### src/rtl/tx_link_ctrl.sv
// Transmit link controller ahead of an 8b/10b encoder: alignment commas, SOF/EOF
// framing, underrun filler and periodic comma insertion so the receiver stays locked.
module tx_link_ctrl #(
  parameter int ALIGN_CNT    = 16,
  parameter int COMMA_PERIOD = 256
) (
  input  logic       CLK,
  input  logic       RST_N,
  input  logic       EN,
  input  logic [7:0] TX_DATA,
  input  logic       TX_VALID,
  input  logic       TX_LAST,
  output logic       TX_READY,
  output logic [7:0] ENC_DIN,
  output logic       ENC_KIN,
  output logic       LINK_UP
);

  localparam logic [7:0] K_COMMA = 8'hBC;
  localparam logic [7:0] K_SOF   = 8'hFB;
  localparam logic [7:0] K_EOF   = 8'hFD;

  localparam logic [2:0] ST_ALIGN = 3'd0;
  localparam logic [2:0] ST_IDLE  = 3'd1;
  localparam logic [2:0] ST_SOF   = 3'd2;
  localparam logic [2:0] ST_DATA  = 3'd3;
  localparam logic [2:0] ST_SKIP  = 3'd4;
  localparam logic [2:0] ST_EOF   = 3'd5;

  localparam logic [7:0] ALIGN_LAST = 8'(ALIGN_CNT - 1);
  localparam logic [9:0] RUN_MAX    = 10'(COMMA_PERIOD);
  localparam logic [9:0] RUN_DUE    = 10'(COMMA_PERIOD - 1);

  function automatic logic [7:0] sat_inc8(input logic [7:0] v);
    return (v == 8'hFF) ? v : v + 8'd1;
  endfunction

  function automatic logic [9:0] sat_inc_run(input logic [9:0] v);
    return (v >= RUN_MAX) ? RUN_MAX : v + 10'd1;
  endfunction

  logic [2:0] state_q, state_d;
  logic [7:0] align_cnt_q, align_cnt_d;
  logic [9:0] run_q, run_d;
  logic [7:0] din_q, din_d;
  logic       kin_q, kin_d;
  logic       link_up_q, link_up_d;
  logic [9:0] run_next;
  logic       comma_due;
  logic       xfer;

  assign comma_due = (run_q == RUN_DUE);
  assign run_next  = sat_inc_run(run_q);
  assign TX_READY  = (state_q == ST_DATA) && EN && !comma_due;
  assign xfer      = TX_VALID && TX_READY;

  // Each state's word is registered at the end of its cycle, so the output trails
  // the state by one clock; SKIP is entered on the word that makes the comma due.
  always_comb begin
    state_d     = state_q;
    align_cnt_d = 8'd0;
    din_d       = K_COMMA;
    kin_d       = 1'b1;
    link_up_d   = link_up_q;

    if (!EN && (state_q != ST_ALIGN)) begin
      state_d   = ST_ALIGN;
      link_up_d = 1'b0;
    end else begin
      case (state_q)
        ST_ALIGN: begin
          link_up_d = 1'b0;
          if (EN) begin
            if (align_cnt_q >= ALIGN_LAST) begin
              state_d   = ST_IDLE;
              link_up_d = 1'b1;
            end else begin
              align_cnt_d = sat_inc8(align_cnt_q);
            end
          end
        end
        ST_IDLE: begin
          if (TX_VALID) state_d = ST_SOF;
        end
        ST_SOF: begin
          din_d   = K_SOF;
          state_d = (run_next >= RUN_DUE) ? ST_SKIP : ST_DATA;
        end
        ST_DATA: begin
          if (xfer) begin
            din_d = TX_DATA;
            kin_d = 1'b0;
            if (TX_LAST)                   state_d = ST_EOF;
            else if (run_next >= RUN_DUE)  state_d = ST_SKIP;
          end
        end
        ST_SKIP: begin
          state_d = ST_DATA;
        end
        ST_EOF: begin
          din_d   = K_EOF;
          state_d = ST_IDLE;
        end
        default: begin
          state_d   = ST_ALIGN;
          link_up_d = 1'b0;
        end
      endcase
    end

    run_d = (kin_d && (din_d == K_COMMA)) ? 10'd0 : run_next;
  end

  always_ff @(posedge CLK or negedge RST_N) begin
    if (!RST_N) begin
      state_q     <= ST_ALIGN;
      align_cnt_q <= 8'd0;
      run_q       <= 10'd0;
      din_q       <= K_COMMA;
      kin_q       <= 1'b1;
      link_up_q   <= 1'b0;
    end else begin
      state_q     <= state_d;
      align_cnt_q <= align_cnt_d;
      run_q       <= run_d;
      din_q       <= din_d;
      kin_q       <= kin_d;
      link_up_q   <= link_up_d;
    end
  end

  assign ENC_DIN = din_q;
  assign ENC_KIN = kin_q;
  assign LINK_UP = link_up_q;

endmodule

### config.mk
export PLATFORM = asap7
export DESIGN_NAME = tx_link_ctrl
export DESIGN_NICKNAME = d
export VERILOG_FILES = /design/src/rtl/tx_link_ctrl.sv
export SDC_FILE = /design/constraint.sdc
export NUM_CORES = 1
export LEC_CHECK = 0
export BUFFER_PORTS_ARGS = -buffer_cell BUFx2_ASAP7_75t_R
export CAP_MARGIN = 20
export CORE_MARGIN = 1
export CORE_UTILIZATION = 50
export CORNER = TC
export DETAILED_ROUTE_END_ITERATION = 16
export PLACE_DENSITY = 0.73
export SLEW_MARGIN = 0
export SYNTH_ARGS = -nofsm -noshare
export SYNTH_HDL_FRONTEND = slang
export SYNTH_SLANG_ARGS = --single-unit
### constraint.sdc
# times in ps, capacitances in fF
create_clock -name CLK -period 870 [get_ports CLK]
set_clock_uncertainty 10 [all_clocks]
set_input_delay 43.5 -clock CLK [delete_from_list [all_inputs] [get_ports CLK]]
set_output_delay 43.5 -clock CLK [all_outputs]
set_load 1 [all_outputs]
==> results of run 1 <==
==> flip-flops by register name, indices dropped and copies added, names as in the netlist <==
| signal | cells |
|---|---|
| run_q | 9 |
| ENC_DIN | 8 |
| align_cnt_q | 4 |
| state_q | 3 |
| ENC_KIN | 1 |
| LINK_UP | 1 |
==> per-layer routing <==
metal,global-route usage [%],up-vias
M1,-,529
M2,13.2,762
M3,13.7,67
M4,2.25,13
M5,3.19,0
M6,0,0
M7,0,-
==> cells in the final DEF (no fill, tap or decap), drive strengths merged, types with 6 or more instances in the layout <==
cell type  instances
AND2               8
AND3              12
BUF               34
DFFASRHQN         26
INV               18
NAND2              9
OA21               6
OR2                6
OR3                7
TIEHI             26
==> power by group through the flow <==
stage                     Sequential [µW]  Combinational (µW)  Clock [µW]
after floorplan                      33.1                25.9           0
after global placement               36.4                27.3           0
after detailed placement             36.6                27.8           0
after CTS                            35.6                28.5        15.3
after global routing                 36.0                29.7        16.0
final                                35.7                28.6        15.0
==> kinds of logic (layout without fill, tap and decap cells) <==
| family | count (synthesis) | in the layout | share of synthesized area [%] |
|---|---|---|---|
| flip-flops | 26 | 26 | 49.9 |
| other | 1 | 26 | 0.222 |
| AND/OR/NAND/NOR | 53 | 53 | 25.6 |
| XOR/XNOR | 3 | 3 | 2.44 |
| AO/OA/AOI/OAI | 25 | 25 | 15.7 |
| buffers and inverters | 22 | 52 | 6.06 |
==> layout make-up <==
class | count | area (µm²) | share of cell area [%]
sequential | 26 | 9.86 | 40.7
tap | 44 | 1.28 | 5.29
tie | 26 | 1.14 | 4.69
inverter | 17 | 0.758 | 3.13
clock inverter | 1 | 0.0729 | 0.301
timing repair buffer | 31 | 2.26 | 9.33
clock buffer | 3 | 0.219 | 0.903
multi-input combinational | 81 | 8.65 | 35.7
==> per-stage QoR <==
step | total power, µW | util [%] | cell area (µm²)
global route | 81.8 | 65.7 | 24.2
floorplan | 59.0 | - | 20.8
global placement | 63.8 | 63.3 | 23.4
CTS | 79.5 | 65.7 | 24.2
finish | 79.3 | 65.7 | 24.2
detailed placement | 64.4 | 63.3 | 23.4
==> worst max-delay path, stage by stage, from the launching register on <==
cell and delay, ps:
DFFASRHQNx1 85, OR4x1 68, OR3x1 42, AND4x2 22, BUFx2 19
==> repair_timing <==
action | CTS | global route
endpoints found under the hold margin | 27 | 0
setup buffers | 0 | 0
hold buffers | 8 | 0
==> path summary, 6_finish.rpt <==
kind	cells after the start	endpoint	startpoint
setup / recovery	4	TX_READY	run_q[1]
hold / removal	2	run_q[4]	RST_N
setup reg to reg	5	run_q[7]	run_q[1]
hold reg to reg	2	align_cnt_q[2]	align_cnt_q[2]
max in group asynchronous	2	ENC_DIN[2]	RST_N
min in group CLK	3	ENC_DIN[1]	TX_DATA[1]
==> impl_metrics.py, run 1 <==
metrics = {
    "detailed_routing": {
        "wl_um": 354,
        "drtAntennaViolNets": 0,
        "viasPerCell": 5.99,
        "drtIter0Drc": 32,
        "vias": 1371,
        "dr.pass1.iters": 2,
        "wl_per_cell_um": 1.55,
        "wl_m4_um": 34,
        "maxUsedRoutingLayer": "M5",
        "wl_m2_um": 118,
        "drc_errors": 0,
        "dr_wl_m3_um": 186,
    },
    "setup_path": {
        "start_kind": "register",
        "required_ps": 817,
        "worstPathArrival_ps": 289,
        "reg2reg_slack_ps": 552,
        "crit_type": "register to primary output",
        "critPathCaptureType": "primary output",
        "cp_max_fo": 8,
    },
    "power": {
        "p_int_uw": 48.6,
        "powerDensity_nw_per_um2": 3270,
        "p_sw_uw": 30.7,
        "switching_share_pct": 38.7,
        "power_frac_comb_pct": 36.1,
        "pwr-share-clk_pct": 18.9,
        "pwr-share-seq_pct": 45.0,
        "p_leak_uw": 0.0176,
        "ir_drop_uv": 1120,
    },
    "timing": {
        "setup_slack_ps": 527,
        "fmax_mhz": 2920,
        "timing.hold.ws_ps": 6.59,
        "hold_viol_final": 0,
        "worst_pin_slew_ps": 120,
        "finalCriticalPeriod_ps": 343,
        "setup_viol": 0,
        "fin_tns_setup_ps": 0,
        "slew_violations": 0,
        "rsz0062_at_grt": "no",
        "fin_crit_sh_pct": 39.4,
        "max_slew_margin_pct": 62.5,
    },
    "finish": {
        "drive_gt1_share_pct": 37.8,
        "antenna_cells": 0,
        "fin_nets": 199,
        "nFillCells": 201,
        "layout.cells.non_filler": 229,
        "area_delta_synth_final_pct": 22.7,
    },
    "global_routing": {
        "grt_max_degree": 27,
        "first_global_vias": 1277,
        "gr-total-overflow": 0,
        "grt_pass1_wl_um": 567,
        "grtUsageTotal_pct": 6.62,
    },
    "job": {
        "maxCapViolCount": 0,
    },
    "clock_tree": {
        "cts_buffer_depth": 2,
        "clkTransAtPathRegs_ps": 46,
        "root_buffer": "BUFx2",
        "cts.repair.resized": 0,
        "htree_levels": 1,
        "clock_latency_ps": 52,
        "cts_made_buffers": 3,
        "cts.sinks": 26,
        "cts_tree": "done",
    },
    "place": {
        "place_worst_setup_slack_ps": 557,
        "dp.cells": 217,
        "place_hpwl_um": 259,
        "place.gp.congestion": 0.481,
        "portBuffers": 23,
    },
    "floorplan": {
        "pin_count": 24,
        "die_width_um": 8.28,
        "start_util_pct": 53.5,
        "chipHeight_um": 8.28,
        "fp.dieArea_um2": 68.6,
        "rows": 22,
        "core_um2": 36.9,
    },
    "run_status": {
        "outcome": "finished clean",
    },
    "synth": {
        "synth_cell_type_count": 28,
        "postSynthAreaPerCell_um2": 0.152,
        "netlist.area_leader.share_pct": 49.9,
        "synth-main-ff-cell": "DFFASRHQNx1",
        "synthCells": 130,
        "synth.cell_area_um2": 19.7,
        "ys_ff_latch": 26,
        "yosysWarnings": 1,
        "synth_top_area_cell": "DFFASRHQNx1",
        "synth_common_cells": "DFFASRHQNx1 (26), INVx1 (16), AND3x1 (12)",
        "synth_area_leaders": "DFFASRHQNx1 (50%), AND3x1 (5.3%), NAND2x1 (4.0%)",
        "yosysMostFrequentCell": "DFFASRHQNx1",
        "synth-async-reset-ratio_pct": 100,
        "ys_seq_area_share_pct": 49.9,
    },
    "min_path": {
        "hold_path.class": "primary input to asynchronous set/reset pin",
    },
}
No activity file was read; power rests on OpenSTA's default activity.
==> run 2, diff against run 1 <==
- PLACE_DENSITY: 0.73 -> 0.76
- clock period: 870 -> 300 ps (I/O delays scaled with it)
==> run 2 against run 1 <==
  * Worst hold slack got worse by 4.6 ps
  * Non-clock buffer count is 29 higher
  * Global-route usage rose by 0.42 points
  * Critical path depth up 2
==> impl_metrics.py, run 2 (synthesized netlist as in run 1, its figures left out) <==
metrics = {
    "floorplan": {
        "chipHeight_um": 8.28,
        "die_width_um": 8.28,
        "start_util_pct": 53.5,
        "pin_count": 24,
        "fp.dieArea_um2": 68.6,
        "core_um2": 36.9,
        "rows": 22,
    },
    "detailed_routing": {
        "wl_per_cell_um": 1.40,
        "wl_um": 361,
        "drtAntennaViolNets": 0,
        "vias": 1507,
        "drc_errors": 0,
        "viasPerCell": 5.84,
        "dr.pass1.iters": 2,
        "drtIter0Drc": 35,
    },
    "place": {
        "portBuffers": 23,
        "place_worst_setup_slack_ps": 21.3,
        "place.gp.congestion": 0.482,
        "place_hpwl_um": 261,
    },
    "global_routing": {
        "first_global_vias": 1434,
        "grt_pass1_wl_um": 620,
        "grtUsageTotal_pct": 7.03,
        "grt_max_degree": 27,
        "gr-total-overflow": 0,
    },
    "setup_path": {
        "cp_top_family": "compound AO/OA/AOI/OAI gates",
        "worstPathArrival_ps": 311,
        "critPathBufInv": 1,
        "worstPathCellList": "OR4x1 > BUFx3 > OA31x2 > OA221x2 > AOI211x1 > OR3x1",
        "cp_max_fo": 7,
        "critPathSlowestCell": "DFFASRHQNx1",
        "critPathCaptureType": "register",
        "required_ps": 327,
        "crit_type": "register to register",
        "critPathMaxStageDelay_ps": 77,
        "start_kind": "register",
    },
    "run_status": {
        "outcome": "finished clean",
    },
    "finish": {
        "antenna_cells": 0,
        "regArea_um2": 9.86,
        "largest_register_ff_count": 9,
        "drive_gt1_share_pct": 46.3,
        "area_delta_synth_final_pct": 34.3,
        "nFillCells": 199,
        "final_cell_mix": "BUFx2 (52), DFFASRHQNx1 (26), TIEHIx1 (26)",
        "multi_input_area_um2": 8.65,
        "final_common_cell": "BUFx2",
        "fin_nets": 228,
        "top_register": "run_q",
    },
    "timing": {
        "fmax_mhz": 3530,
        "slew_violations": 0,
        "setup_slack_ps": 16.4,
        "worst_pin_slew_ps": 121,
        "setup_viol": 0,
        "fin_tns_setup_ps": 0,
        "hold_viol_final": 0,
        "rsz0062_at_grt": "no",
        "max_slew_margin_pct": 62.1,
        "fin_crit_sh_pct": 94.5,
        "finalCriticalPeriod_ps": 284,
    },
    "clock_tree": {
        "htree_levels": 1,
        "cts_tree": "done",
        "cts_made_buffers": 3,
        "root_buffer": "BUFx2",
        "cts_buffer_depth": 2,
        "cts_setup_buffers": 0,
        "clock_latency_ps": 51,
        "cts.sinks": 26,
        "clkTransAtPathRegs_ps": 45,
    },
    "power": {
        "ir_drop_uv": 3210,
        "p_leak_uw": 0.0213,
        "powerDensity_nw_per_um2": 9140,
        "power_uw": 242,
    },
    "min_path": {
        "hold_path.class": "primary input to register",
    },
    "job": {
        "maxCapViolCount": 0,
    },
}
run 2: changes by cell type in the layout (fill, tap and decap cells not counted), sizes merged:
| cell | delta |
|---|---|
| BUF | +29 |
run 2: per-stage QoR:
stage | hold slack (ps) | instance area, µm² | instances | utilization [%]
after floorplan | -21.7 | 20.8 | 155 | -
after global placement | 27.7 | 24.3 | 228 | 65.9
after detailed placement | 28.4 | 24.3 | 228 | 65.9
after CTS | 0.604 | 26.4 | 257 | 71.7
after global routing | -0.207 | 26.5 | 258 | 71.9
final | 2.00 | 26.5 | 258 | 71.9
run 2: cell type report:
cell class                      instances  area share [%]
Sequential cell                        26            37.2
Multi-Input combinational cell         81            32.6
Timing Repair Buffer                   60            17.1
Tap cell                               44            4.84
Tie cell                               26            4.29
Inverter                               17            2.86
Clock buffer                            3           0.825
Clock inverter                          1           0.275
run 2: repair_timing:
item / CTS / global route
endpoints found under the hold margin: 40 / 1
hold buffers: 25 / 1
gates resized for setup: 0 / 0
run 2: path summary, 6_finish.rpt:
kind                                 from        endpoint  slack, ps  cells after the start
setup / recovery                 run_q[3]      state_q[1]         16                      6
hold / removal                         EN         LINK_UP          2                      3
setup reg to reg                 run_q[3]      state_q[1]         16                      6
hold reg to reg            align_cnt_q[2]  align_cnt_q[2]         59                      2
max in group asynchronous           RST_N      ENC_DIN[5]        204                      4
min in group asynchronous           RST_N      state_q[2]         10                      4
run 2: where the power goes:
group	switching (µW)	internal (µW)
combinational	51.5	53.7
clock	31.1	11.9
sequential	7.85	86.3
run 2: worst register-to-register path: stages (launching register included):
cell         delay [ps]
DFFASRHQNx1          77
OR4x1                46
BUFx3                29
OA31x2               30
OA221x2              43
AOI211x1             16
OR3x1                20
run 2: metal layers:
layer	track usage (%)	share of wire (%)	vias up	wire (µm)
M7	0	0	-	0
M6	0	0	0	0
M5	2.49	3.0	0	11
M4	2.07	9.1	12	33
M3	14.8	52	85	188
M2	14.9	35	823	128
M1	-	-	587	-
==> run 3, diff against run 2 <==
- REMOVE_ABC_BUFFERS: unset -> 1
==> run 3 against run 2 <==
  * Cell area grew 0.39%
  * Wire length grew 0.28%
  * Register-to-register slack is essentially flat
  * Via count is essentially flat
  * Die area is the same
  * Critical path depth shrank 1
  * Sequential share of layout area shrank 0.14 points
  * Sequential power is essentially flat
  * Final cell count is the same
==> impl_metrics.py, run 3 (synthesized netlist as in run 1, its figures left out) <==
metrics = {
    "run_status": {
        "outcome": "finished clean",
    },
    "timing": {
        "worst_pin_slew_ps": 91.8,
        "slew_violations": 0,
        "hold_viol_final": 0,
        "rsz0062_at_grt": "no",
        "fmax_mhz": 3540,
        "finalCriticalPeriod_ps": 283,
        "fin_tns_setup_ps": 0,
        "timing.hold.ws_ps": 2.19,
        "max_slew_margin_pct": 71.3,
        "fin_crit_sh_pct": 94.3,
        "setup_slack_ps": 17.2,
        "setup_viol": 0,
    },
    "detailed_routing": {
        "dr.pass1.iters": 2,
        "vias": 1508,
        "dr_wl_m3_um": 182,
        "drtAntennaViolNets": 0,
        "wl_m4_um": 31,
        "maxUsedRoutingLayer": "M5",
        "drtIter0Drc": 41,
        "wl_per_cell_um": 1.40,
        "wl_um": 362,
        "wl_m2_um": 132,
        "viasPerCell": 5.84,
        "drc_errors": 0,
    },
    "power": {
        "pwr-share-clk_pct": 20.7,
        "p_leak_uw": 0.0214,
        "ir_drop_uv": 3640,
        "power_frac_comb_pct": 41.4,
        "p_sw_uw": 88.3,
        "p_int_uw": 160,
        "powerDensity_nw_per_um2": 9320,
        "pwr-share-seq_pct": 37.9,
        "switching_share_pct": 35.6,
    },
    "min_path": {
        "hold_path.class": "primary input to register",
    },
    "finish": {
        "stdcell_area_um2": 26.6,
        "area_delta_synth_final_pct": 34.8,
        "final_util_pct": 72.1,
        "antenna_cells": 0,
        "largest_register_ff_count": 9,
        "final_cell_mix": "BUFx2 (52), DFFASRHQNx1 (26), TIEHIx1 (26)",
        "fin_nets": 228,
        "drive_gt1_share_pct": 46.3,
        "top_register": "run_q",
        "final_common_cell": "BUFx2",
    },
    "setup_path": {
        "critPathSlowestCell": "DFFASRHQNx1",
        "cp_max_fo": 8,
        "critPathCaptureType": "register",
        "cp_top_family": "simple AND/OR/NAND/NOR gates",
        "worstPathCellList": "OR4x2 > OR3x1 > AND5x2 > OA21x2 > OA211x2",
        "required_ps": 343,
        "worstPathArrival_ps": 326,
        "crit_type": "register to register",
        "critPathMaxStageDelay_ps": 76,
        "start_kind": "register",
        "critPathBufInv": 0,
    },
    "clock_tree": {
        "clock_latency_ps": 50,
        "root_buffer": "BUFx2",
        "cts_setup_buffers": 0,
        "cts_tree": "done",
        "clkTransAtPathRegs_ps": 43,
        "cts_buffer_depth": 2,
        "cts_hold_buf": 26,
        "htree_levels": 1,
        "cts.sinks": 26,
        "cts.repair.resized": 0,
        "cts_made_buffers": 3,
    },
    "global_routing": {
        "grt_pass1_wl_um": 588,
        "grt_max_degree": 22,
        "grtUsageTotal_pct": 6.63,
        "first_global_vias": 1377,
        "gr-total-overflow": 0,
    },
    "place": {
        "place_area_um2": 24.3,
        "place.gp.congestion": 0.468,
        "place_hpwl_um": 260,
        "portBuffers": 23,
        "place_worst_setup_slack_ps": 20.8,
    },
    "floorplan": {
        "core_um2": 36.9,
        "fp.dieArea_um2": 68.6,
        "chipHeight_um": 8.28,
        "start_util_pct": 53.5,
        "die_width_um": 8.28,
        "pin_count": 24,
        "rows": 22,
    },
    "job": {
        "maxCapViolCount": 0,
    },
}
[run 3: changes by cell type in the layout (fill, tap and decap cells not counted)]
cell   before  now
BUFx8       0    1
INVx3       1    0
[run 3: tightest hold or removal path: cells and delay by family]
kind | cells | cell delay [ps]
buffers and inverters | 3 | 49
and+or+nand+nor | 1 | 22
[run 3: path summary, 6_finish.rpt]
path	from	cells after the start	end	slack [ps]
max	run_q[7]	5	run_q[7]	17
min	TX_DATA[7]	4	ENC_DIN[7]	2
max reg2reg	run_q[7]	5	run_q[7]	17
min reg2reg	align_cnt_q[2]	2	align_cnt_q[2]	58
max in group asynchronous	RST_N	5	ENC_DIN[5]	206
min in group asynchronous	RST_N	5	ENC_DIN[7]	10
[run 3: final cells by class]
| type | instances | area, µm² |
|---|---|---|
| Multi-Input combinational cell | 81 | 8.65 |
| Fill cell | 191 | 10.3 |
| Sequential cell | 26 | 9.86 |
| Timing Repair Buffer | 60 | 4.53 |
| Tap cell | 44 | 1.28 |
| Tie cell | 26 | 1.14 |
| Clock buffer | 4 | 0.394 |
| Inverter | 17 | 0.758 |
[run 3: through the flow]
stage / total power, µW / instances
floorplan: 169 / 150
global placement: 189 / 228
detailed placement: 191 / 228
CTS: 248 / 258
global route: 256 / 258
finish: 248 / 258
[run 3: power groups by stage]
stage / Sequential [µW] / Combinational, µW / Clock [µW]
2_1_floorplan: 104 / 64.8 / 0
3_3_place_gp: 96.7 / 92.2 / 0
3_5_place_dp: 97.1 / 93.8 / 0
4_1_cts: 94.1 / 102 / 52.1
5_1_grt: 94.8 / 107 / 54.4
6_report: 94.1 / 103 / 51.3
[run 3: metal layers]
metal | vias to the layer above | global-route usage, %
M1 | 587 | -
M2 | 813 | 14.4
M3 | 92 | 13.6
M4 | 16 | 1.95
M5 | 0 | 2.49
M6 | 0 | 0
M7 | - | 0
